<file path="config.mk">
export PLATFORM = asap7
export DESIGN_NAME = tile_pix_shifter
export DESIGN_NICKNAME = d
export VERILOG_FILES = /design/src/rtl/tile_pix_pkg.sv /design/src/rtl/pix_row_flip.sv /design/src/rtl/tile_pix_shifter.sv
export SDC_FILE = /design/constraint.sdc
export NUM_CORES = 1
export LEC_CHECK = 0
export ABC_AREA = 1
export BUFFER_PORTS_ARGS = -buffer_cell BUFx2_ASAP7_75t_R
export CAP_MARGIN = 10
export CORE_UTILIZATION = 27
export CORNER = BC
export DETAILED_ROUTE_END_ITERATION = 6
export PLACE_DENSITY = 0.5
export SLEW_MARGIN = 15
export SYNTH_ARGS = -nofsm -noshare
export SYNTH_HDL_FRONTEND = slang
export SYNTH_SLANG_ARGS = --single-unit
</file>
<file path="constraint.sdc">
# times in ps, capacitances in fF
create_clock -name CK -period 180 [get_ports CK]
set_input_delay 36 -clock CK [delete_from_list [all_inputs] [get_ports CK]]
set_output_delay 36 -clock CK [all_outputs]
set_load 5 [all_outputs]
</file>
<file path="src/rtl/tile_pix_pkg.sv">
// Shared constants and the nibble-order reversal used by the tile pixel serializer.
// A packed ROM row holds PIX_ROW pixels of PIX_BITS each, with pixel 0 in the top nibble.
package tile_pix_pkg;

    localparam int PIX_BITS = 4;
    localparam int PIX_ROW  = 8;
    localparam int ROM_W    = PIX_BITS * PIX_ROW;

    localparam logic [PIX_BITS-1:0] PIX_TRANSPARENT = '0;

    // Mirror a row: pixel 0 moves from the top nibble to the bottom nibble.
    function automatic logic [ROM_W-1:0] nib_rev(input logic [ROM_W-1:0] row);
        logic [ROM_W-1:0] r;
        r = '0;
        for (int n = 0; n < PIX_ROW; n++)
            r[n*PIX_BITS +: PIX_BITS] = row[(PIX_ROW-1-n)*PIX_BITS +: PIX_BITS];
        return r;
    endfunction

endpackage

</file>
<file path="src/rtl/pix_row_flip.sv">
// Combinational horizontal flip of one packed tile row, selected per row.
module pix_row_flip
    import tile_pix_pkg::*;
(
    input  logic             flip,
    input  logic [ROM_W-1:0] row,
    output logic [ROM_W-1:0] row_out
);

    assign row_out = flip ? nib_rev(row) : row;

endmodule

</file>
<file path="src/rtl/tile_pix_shifter.sv">
// Per-layer tile pixel serializer: double-buffers one packed row plus its colour code
// and shifts one pixel per CE, with horizontal flip and 0-7 pixel fine scroll.
module tile_pix_shifter #(
    parameter int PIX_BITS = tile_pix_pkg::PIX_BITS,
    parameter int PIX_ROW  = tile_pix_pkg::PIX_ROW,
    parameter int COL_W    = 8
) (
    input  logic                        CK,
    input  logic                        RST,
    input  logic                        CE,
    input  logic                        LOAD,
    input  logic [PIX_BITS*PIX_ROW-1:0] ROM_D,
    input  logic [COL_W-1:0]            COL_IN,
    input  logic                        FLIPX,
    input  logic [2:0]                  FINE,
    output logic [PIX_BITS-1:0]         PIX,
    output logic [COL_W-1:0]            COL,
    output logic                        OPAQUE,
    output logic                        OVR
);

    import tile_pix_pkg::*;

    localparam int RW = PIX_BITS * PIX_ROW;

    logic [RW-1:0]    rom_flip;
    logic [RW-1:0]    pend_d;
    logic [COL_W-1:0] pend_c;
    logic             pend_v;
    logic [RW-1:0]    sh;
    logic [2:0]       cnt;
    logic [2:0]       fine_r;
    logic             xfer;

    pix_row_flip u_flip (
        .flip    (FLIPX),
        .row     (ROM_D),
        .row_out (rom_flip)
    );

    // The row boundary sits wherever the free-running pixel counter meets the latched scroll.
    assign xfer = CE && (cnt == fine_r);

    always_ff @(posedge CK) begin
        if (RST) begin
            pend_d <= '0;
            pend_c <= '0;
            pend_v <= 1'b0;
            sh     <= '0;
            COL    <= '0;
            cnt    <= '0;
            fine_r <= '0;
            OVR    <= 1'b0;
        end else if (CE) begin
            cnt <= cnt + 1'b1;

            if (xfer) begin
                sh     <= pend_v ? pend_d : '0;
                COL    <= pend_v ? pend_c : '0;
                fine_r <= FINE;
            end else begin
                sh <= {sh[RW-PIX_BITS-1:0], PIX_TRANSPARENT};
            end

            // On a coincident transfer the shifter already took the old row, so the new one stays pending.
            if (LOAD) begin
                pend_d <= rom_flip;
                pend_c <= COL_IN;
                pend_v <= 1'b1;
                if (pend_v && !xfer)
                    OVR <= 1'b1;
            end else if (xfer) begin
                pend_v <= 1'b0;
            end
        end
    end

    assign PIX    = sh[RW-1 -: PIX_BITS];
    assign OPAQUE = |sh[RW-1 -: PIX_BITS];

endmodule

</file>
==> flow_summary.yaml, run 1 <==
run_status:
  status: "finished, violations left"
  violations: "negative setup slack"
synth:
  ys_types: 19
  synth_top_area_cell: "DFFHQNx1"
  synth_seq_cells: 88
  synth_top_area_share_pct: 36.04
  syn_area_per_cell_um2: 0.1215
  synthTopCellsByCount: "106 x AO21x1, 105 x AOI21x1, 88 x DFFHQNx1, 78 x INVx1"
  synth_warnings: 1
  ys_seq_area_share_pct: 36.04
  synth_area_leaders: "DFFHQNx1 36%, AOI21x1 17%, AO21x1 13%"
  async_reset_ff_share_pct: 0
  yosysMostFrequentCell: "AO21x1"
  synth_flop_cell: "DFFHQNx1"
  synth_cells: 586
  syn_nets: 634
  syn-cell-area_um2: 71.19
power:
  clockPowerShare_pct: 32.5
  swShare_pct: 31.45
  vdd_drop_max_mv: 6.694
  p_comb_share_pct: 23.9
  switching_power_mw: 0.5895
  power.density_mw_per_mm2: 23020
  p_seq_share_pct: 43.6
  leakage_nw: 43.87
  p_int_mw: 1.285
placement:
  post-place-ws_ps: 8.885
  gp_congestion: 0.5424
  placed_area_um2: 78.72
  dp_hpwl_um: 1003
  io_buffers: 61
sta:
  tns_ps: -1.680
  min_period_over_period_pct: 100.9
  final.setup_skew_ps: 2.966
  relSlewSlack_pct: 78.05
  period_needed_ps: 181.7
  rsz0062_at_grt: "yes"
  fin_ws_ps: -1.680
  final-max-slew-violation-count: 0
  hold_violations: 0
  fmax_mhz: 5504
  setup_viol: 1
  whs_ps: 3.927
  worst_slew_pin_slew_ps: 70.23
final_layout:
  finalNetCount: 687
  final_cell_area_um2: 81.43
  syn_to_final_growth_pct: 14.38
  antennaDiodeCount: 0
  drive_gt1_share_pct: 20.03
  final_util_pct: 31.55
critical_path:
  critPathLaunchType: "flop"
  cp.arrival_ps: 146
  required_ps: 144
  path_max_fanout: 2
  crit_type: "reg -> out"
  crit_start: "sh[29]"
  cp-end-kind: "primary output"
  worstReg2RegStart: "cnt[0]"
cts:
  cts_made_buffers: 9
  cts_hold_buf: 0
  cts_root_buf: "BUFx4"
  clk_pin_slew_ps: 21
  htreeDepth: 3
  clk_latency_ps: 49
  clockBufferDepth: 2
  tritoncts: "done"
  cts_sinks: 88
global_routing:
  grt_max_degree: 50
  track_usage_pct: 5.004
  grt_pass1_vias: 4744
  grt-ovfl-total: 0
  grt_pass1_wl_um: 2185
run:
  maxCapViolCount: 0
worst_hold_path:
  hold_path.class: "in -> reg"
  hold_start: "FINE[2]"
floorplan:
  die_h_um: 18.24
  coreArea_um2: 258.1
  die-width_um: 18.24
  io_pins: 62
  die-area_um2: 332.6
  start_util_pct: 27.59
  rows: 59
detailed_routing:
  ant_nets: 0
  drc: 0
  routedWlPerCell_um: 1.709
  drtIter0Drc: 61
  wl_m2_um: 599
  dr_total_vias: 4767
  wirelength_um: 1302
  dr_wl_m3_um: 586
  wl_m4_um: 70
  drt_first_pass_iters: 4
  via_per_inst: 6.256
## cells by family (layout without fill, tap and decap cells)
logic type      Yosys count  after routing  synth area share, %
compound gates          249            249                36.43
xor+xnor                  3              3               0.6758
buf+inv                 133            191                10.75
flops                    88             88                36.04
simple gates            113            113                16.10
## path summary, 6_finish.rpt
| path | slack, ps | depth (start not counted) | end |
|---|---|---|---|
| min reg2reg | 37 | 1 | OVR |
| min | 4 | 3 | fine_r[2] |
| max | -2 | 3 | OPAQUE |
| max reg2reg | 14 | 6 | COL[6] |
## routing by layer
layer	share of wire, %	vias to the layer above	GRT usage [%]
M1	-	2010	-
M2	46	2575	12.33
M3	45	135	8.962
M4	5.4	47	1.620
M5	3.5	0	1.736
M6	0	0	0
M7	0	-	0
## sequential cells by signal (all words and copies together) (netlist names)
| signal | flops |
|---|---|
| pend_d | 32 |
| sh | 32 |
| COL | 8 |
| pend_c | 8 |
| cnt | 3 |
| fine_r | 3 |
| OVR | 1 |
| pend_v | 1 |
## timing repair
item | CTS | global route
gates resized for setup | 1 | 0
pin swaps | 1 | 0
setup buffers | 2 | 1
endpoints found under the setup margin | 1 | 1
cloned | 0 | 0
## placed cells by master (no fill, tap or decap), drive strengths merged
| cell type | n |
|---|---|
| OA211 | 8 |
| NAND3 | 15 |
| OA21 | 1 |
| AND3 | 2 |
| NAND2 | 46 |
| XOR2 | 3 |
| NOR3 | 2 |
| OAI21 | 29 |
| OR4 | 1 |
| DFFHQN | 88 |
| BUF | 106 |
| AOI21 | 105 |
| NOR2 | 47 |
| INV | 85 |
| AO21 | 106 |
## cell type report
type	count	area, um^2
Timing Repair Buffer	93	8.311
Inverter	82	3.645
Fill cell	1223	176.6
Sequential cell	88	25.66
Multi-Input combinational cell	365	37.94
Clock buffer	13	2.143
Clock inverter	3	0.2916
Tap cell	118	3.441
## critical path, stage by stage, from the launching register on
cell and delay, ps:
DFFHQNx1 42, INVx1 10, OR4x1 27, BUFx3 17
## through the flow
step | power (mW) | cells
after global routing | 1.931 | 762
after CTS | 1.887 | 761
after global placement | 1.290 | 743
after detailed placement | 1.294 | 743
final | 1.874 | 762
after floorplan | 1.208 | 586
## power groups by stage
stage	sequential, mW	clock (mW)	combinational (mW)
after floorplan	0.841	0	0.367
after global placement	0.846	0	0.444
after detailed placement	0.846	0	0.448
after CTS	0.818	0.618	0.451
after global routing	0.820	0.641	0.470
final	0.817	0.609	0.448
Note: power is estimated with default switching activity, not from simulation.
==> run 2, diff against run 1 <==
- MAX_ROUTING_LAYER: not set -> M5
==> flow_summary.yaml, run 2 (synthesized netlist as in run 1, its figures left out) <==
critical_path:
  slowest_delay_ps: 42
  crit_family: "flip-flops"
  crit_start: "sh[30]"
  cp-end-kind: "primary output"
  worstReg2RegStart: "cnt[0]"
  path_max_fanout: 2
  critPathLaunchType: "flop"
  crit_type: "reg -> out"
  cp.arrival_ps: 145
  required_ps: 144
  r2r-end: "fine_r[2]"
  path_cells: "INVx1, OR4x1, BUFx3"
  cpMaxStageDelayCell: "DFFHQNx1"
  critPathBufInv: 2
  r2r_slack_ps: 8
  reg2regPathDepth: 6
cts:
  cts_hold_buf: 0
  clockBufferDepth: 2
  htreeDepth: 3
  cts_made_buffers: 9
  clk_pin_slew_ps: 18
  clk_latency_ps: 48
  cts_sinks: 88
  tritoncts: "done"
  cts_root_buf: "BUFx4"
run_status:
  status: "finished, violations left"
  violations: "negative setup slack"
sta:
  hold_violations: 0
  final.setup_skew_ps: 2.862
  relSlewSlack_pct: 78.88
  final-max-slew-violation-count: 0
  tns_ps: -0.9078
  period_needed_ps: 180.9
  worst_slew_pin_slew_ps: 67.59
  min_period_over_period_pct: 100.5
  fin_ws_ps: -0.9078
  whs_ps: 6.152
  setup_viol: 1
  fmax_mhz: 5528
  rsz0062_at_grt: "yes"
detailed_routing:
  wirelength_um: 1274
  top_layer: "M5"
  dr_total_vias: 4617
  wl_m4_um: 39
  via_per_inst: 6.091
  drc: 0
  drtIter0Drc: 81
  dr_wl_m3_um: 559
  routedWlPerCell_um: 1.681
  wl_m2_um: 628
  drt_first_pass_iters: 3
  ant_nets: 0
worst_hold_path:
  hold_end: "fine_r[1]"
  hold_path.class: "in -> reg"
  hold_start: "FINE[1]"
  min_path_cells: 3
global_routing:
  track_usage_pct: 6.426
  grt_max_degree: 50
  grt_pass1_wl_um: 2146
  grt_pass1_vias: 4601
  grt-ovfl-total: 0
floorplan:
  io_pins: 62
  coreArea_um2: 258.1
  rows: 59
  die-area_um2: 332.6
  die_h_um: 18.24
  start_util_pct: 27.59
  die-width_um: 18.24
final_layout:
  final_cell_mix: "106 x AO21x1, 105 x AOI21x1, 88 x DFFHQNx1"
  drive_gt1_share_pct: 19.53
  num-fill-cells: 1245
  syn_to_final_growth_pct: 13.11
  seq_area_um2: 25.66
  reg.largest.list: "pend_d x32, sh x32"
  antennaDiodeCount: 0
  final_common_cell: "AO21x1"
  final_util_pct: 31.20
  finalNetCount: 684
  multi_input_area_um2: 37.94
power:
  power.density_mw_per_mm2: 21780
  leakage_nw: 42.88
  vdd_drop_max_mv: 4.391
placement:
  dp_hpwl_um: 972.3
  io_buffers: 61
  gp_congestion: 0.5480
run:
  maxCapViolCount: 0
[run 2: changes by cell type in the layout (fill, tap and decap cells not counted), sizes merged]
cell / delta
BUF: -2
INV: -2
[run 2: final cells by class]
cell class | count | area share, %
multi-input combinational | 365 | 47.11
timing repair buffer | 90 | 9.922
inverter | 82 | 4.527
sequential | 88 | 31.87
clock buffer | 14 | 2.209
tap | 118 | 4.273
clock inverter | 1 | 0.09053
[run 2: what timing repair did]
action                                  4_1_cts  5_1_grt
pin swaps                                     0        0
setup buffers                                 0        2
endpoints found under the setup margin        1        1
resized for setup                             1        0
[run 2: through the flow]
step,area [um^2],std cells,power (mW),setup slack [ps]
after global routing,80.53,758,1.807,-7.707
after CTS,80.35,756,1.765,-3.261
after detailed placement,78.48,741,1.291,9.630
after global placement,78.48,741,1.288,10.84
final,80.53,758,1.754,-0.9078
after floorplan,71.19,586,1.208,5.590
[run 2: where the power goes]
group          total [mW]  internal, mW  leakage, nW  switching, mW
sequential          0.819         0.787         14.3         0.0319
clock               0.491         0.243         1.49          0.247
combinational       0.445         0.167         27.1          0.278
total                1.75          1.20         42.9          0.557
[run 2: routing by layer]
layer	vias up	GRT usage, %
M1	2003	-
M2	2456	12.74
M3	111	8.488
M4	47	1.180
M5	0	1.983
M6	0	-
M7	-	-
[run 2: how the worst max path moves through the flow]
stage	to	slack, ps	cells past startpoint
after floorplan	sh[22]	6	8
after global placement	sh[15]	11	7
after detailed placement	COL[6]	10	6
after CTS	OPAQUE	-3	3
after global routing	OPAQUE	-8	3
final	OPAQUE	-0.9	3
[run 2: worst reg2reg max path: stages, from the launching register on]
cell and delay [ps]:
DFFHQNx1 55, INVx2 11, NOR2x1 15, NOR3x2 15, BUFx6f 23, AO21x1 32
AOI21x1 9
==> run 3, diff against run 2 <==
- BUFFER_PORTS_ARGS: -buffer_cell BUFx2_ASAP7_75t_R -> not set
- CORE_UTILIZATION: 27 -> 60
- DONT_BUFFER_PORTS: not set -> 1
- PLACE_DENSITY: 0.5 -> 0.83
==> flow_summary.yaml, run 3 (synthesized netlist as in run 1, its figures left out) <==
detailed_routing:
  drc: 0
  ant_nets: 0
  drtIter0Drc: 134
  dr_total_vias: 4896
  routedWlPerCell_um: 1.742
  wirelength_um: 1240
  via_per_inst: 6.876
  drt_first_pass_iters: 4
global_routing:
  grt_util_m2_pct: 21.93
  grt_max_degree: 63
  grt-busiest-layer: "M2"
  m3_usage_pct: 18.35
  grt_pass1_wl_um: 2083
  grt-ovfl-total: 0
  grt_use_m4_pct: 2.862
  grt_pass1_vias: 4577
  track_usage_pct: 12.25
floorplan:
  coreArea_um2: 117.2
  die-area_um2: 166.2
  start_util_pct: 60.73
  die-width_um: 12.89
  die_h_um: 12.89
  io_pins: 62
  rows: 40
sta:
  period_needed_ps: 183.4
  final.setup_skew_ps: 3.439
  final-max-slew-violation-count: 0
  worst_slew_pin_slew_ps: 108.8
  tns_ps: -3.424
  fmax_mhz: 5452
  relSlewSlack_pct: 66.00
  hold_violations: 0
  min_period_over_period_pct: 101.9
  setup_viol: 1
  rsz0062_at_grt: "yes"
  fin_ws_ps: -3.424
placement:
  gp_congestion: 0.5810
  post-place-ws_ps: 12.93
  io_buffers: 0
  dp_hpwl_um: 823.4
  dp.cells: 631
cts:
  htreeDepth: 3
  tritoncts: "done"
  cts_made_buffers: 9
  clk_latency_ps: 48
  cts_sinks: 88
  cts_root_buf: "BUFx4"
  clk_pin_slew_ps: 19
  clockBufferDepth: 2
final_layout:
  multi_input_area_um2: 37.95
  seq_area_um2: 25.68
  num-fill-cells: 515
  final_common_cell: "AO21x1"
  drive_gt1_share_pct: 19.46
  reg.largest.list: "pend_d x32, sh x32"
  syn_to_final_growth_pct: 10.83
  antennaDiodeCount: 0
  final_cells: 712
  finalNetCount: 676
  final_cell_mix: "106 x AO21x1, 105 x AOI21x1, 87 x DFFHQNx1"
power:
  switching_power_mw: 0.5406
  vdd_drop_max_mv: 8.761
  leakage_nw: 42.75
  swShare_pct: 30.27
  p_comb_share_pct: 23.8
  clockPowerShare_pct: 30.4
  power.density_mw_per_mm2: 22630
  p_int_mw: 1.245
  p_seq_share_pct: 45.9
worst_hold_path:
  min_path_cells: 3
  hold_path.class: "in -> reg"
critical_path:
  cp-end-kind: "primary output"
  crit_type: "reg -> out"
  cp.arrival_ps: 147
  critPathLaunchType: "flop"
  reg2regPathDepth: 6
  cpMaxStageDelayCell: "DFFHQNx1"
  required_ps: 144
  crit_family: "flip-flops"
  path_cells: "INVx2, OR4x2"
  slowest_delay_ps: 44
  cp.depth: 2
  path_max_fanout: 2
  critPathBufInv: 1
run_status:
  violations: "negative setup slack"
  status: "finished, violations left"
run:
  maxCapViolCount: 0
[run 3: layout make-up]
type,instances,area share (%)
Multi-Input combinational cell,365,48.10
Sequential cell,88,32.54
Timing Repair Buffer,82,9.072
Inverter,82,4.693
Tap cell,80,2.956
Clock buffer,15,2.642
[run 3: repair_timing]
action	4_1_cts	5_1_grt
hold buffers	63	2
setup buffers	0	1
setup endpoints to repair	1	2
gates resized for setup	5	1
hold endpoints to repair	61	4
pin swaps	1	1
[run 3: worst paths after layout]
kind / start / to / slack, ps
min: FLIPX / pend_d[10] / 2
max reg2reg: cnt[0] / COL[3] / 8
min reg2reg: OVR / OVR / 37
max: sh[28] / OPAQUE / -3
[run 3: worst min-delay path: stages]
cell and delay, ps:
NAND2x1 8, AO21x1 12, INVx1 5
[run 3: per-stage QoR]
stage	util [%]	area, um^2	hold slack (ps)	total power, mW
after floorplan	-	71.19	35.32	1.208
after global placement	61.34	71.91	36.41	1.214
after detailed placement	61.34	71.91	36.54	1.219
after CTS	67.10	78.66	0.3839	1.778
after global routing	67.31	78.91	0.2393	1.824
final	67.31	78.91	1.750	1.786
[run 3: per-layer routing]
layer | vias up | routed length [um]
M1 | 1987 | -
M2 | 2619 | 479
M3 | 238 | 612
M4 | 52 | 103
M5 | 0 | 44
M6 | 0 | 0
M7 | - | 0
[run 3: power by group through the flow]
stage	sequential (mW)	combinational [mW]	clock (mW)
2_1_floorplan	0.841	0.367	0
3_3_place_gp	0.845	0.369	0
3_5_place_dp	0.845	0.374	0
4_1_cts	0.819	0.419	0.540
5_1_grt	0.821	0.441	0.563
6_report	0.819	0.424	0.543
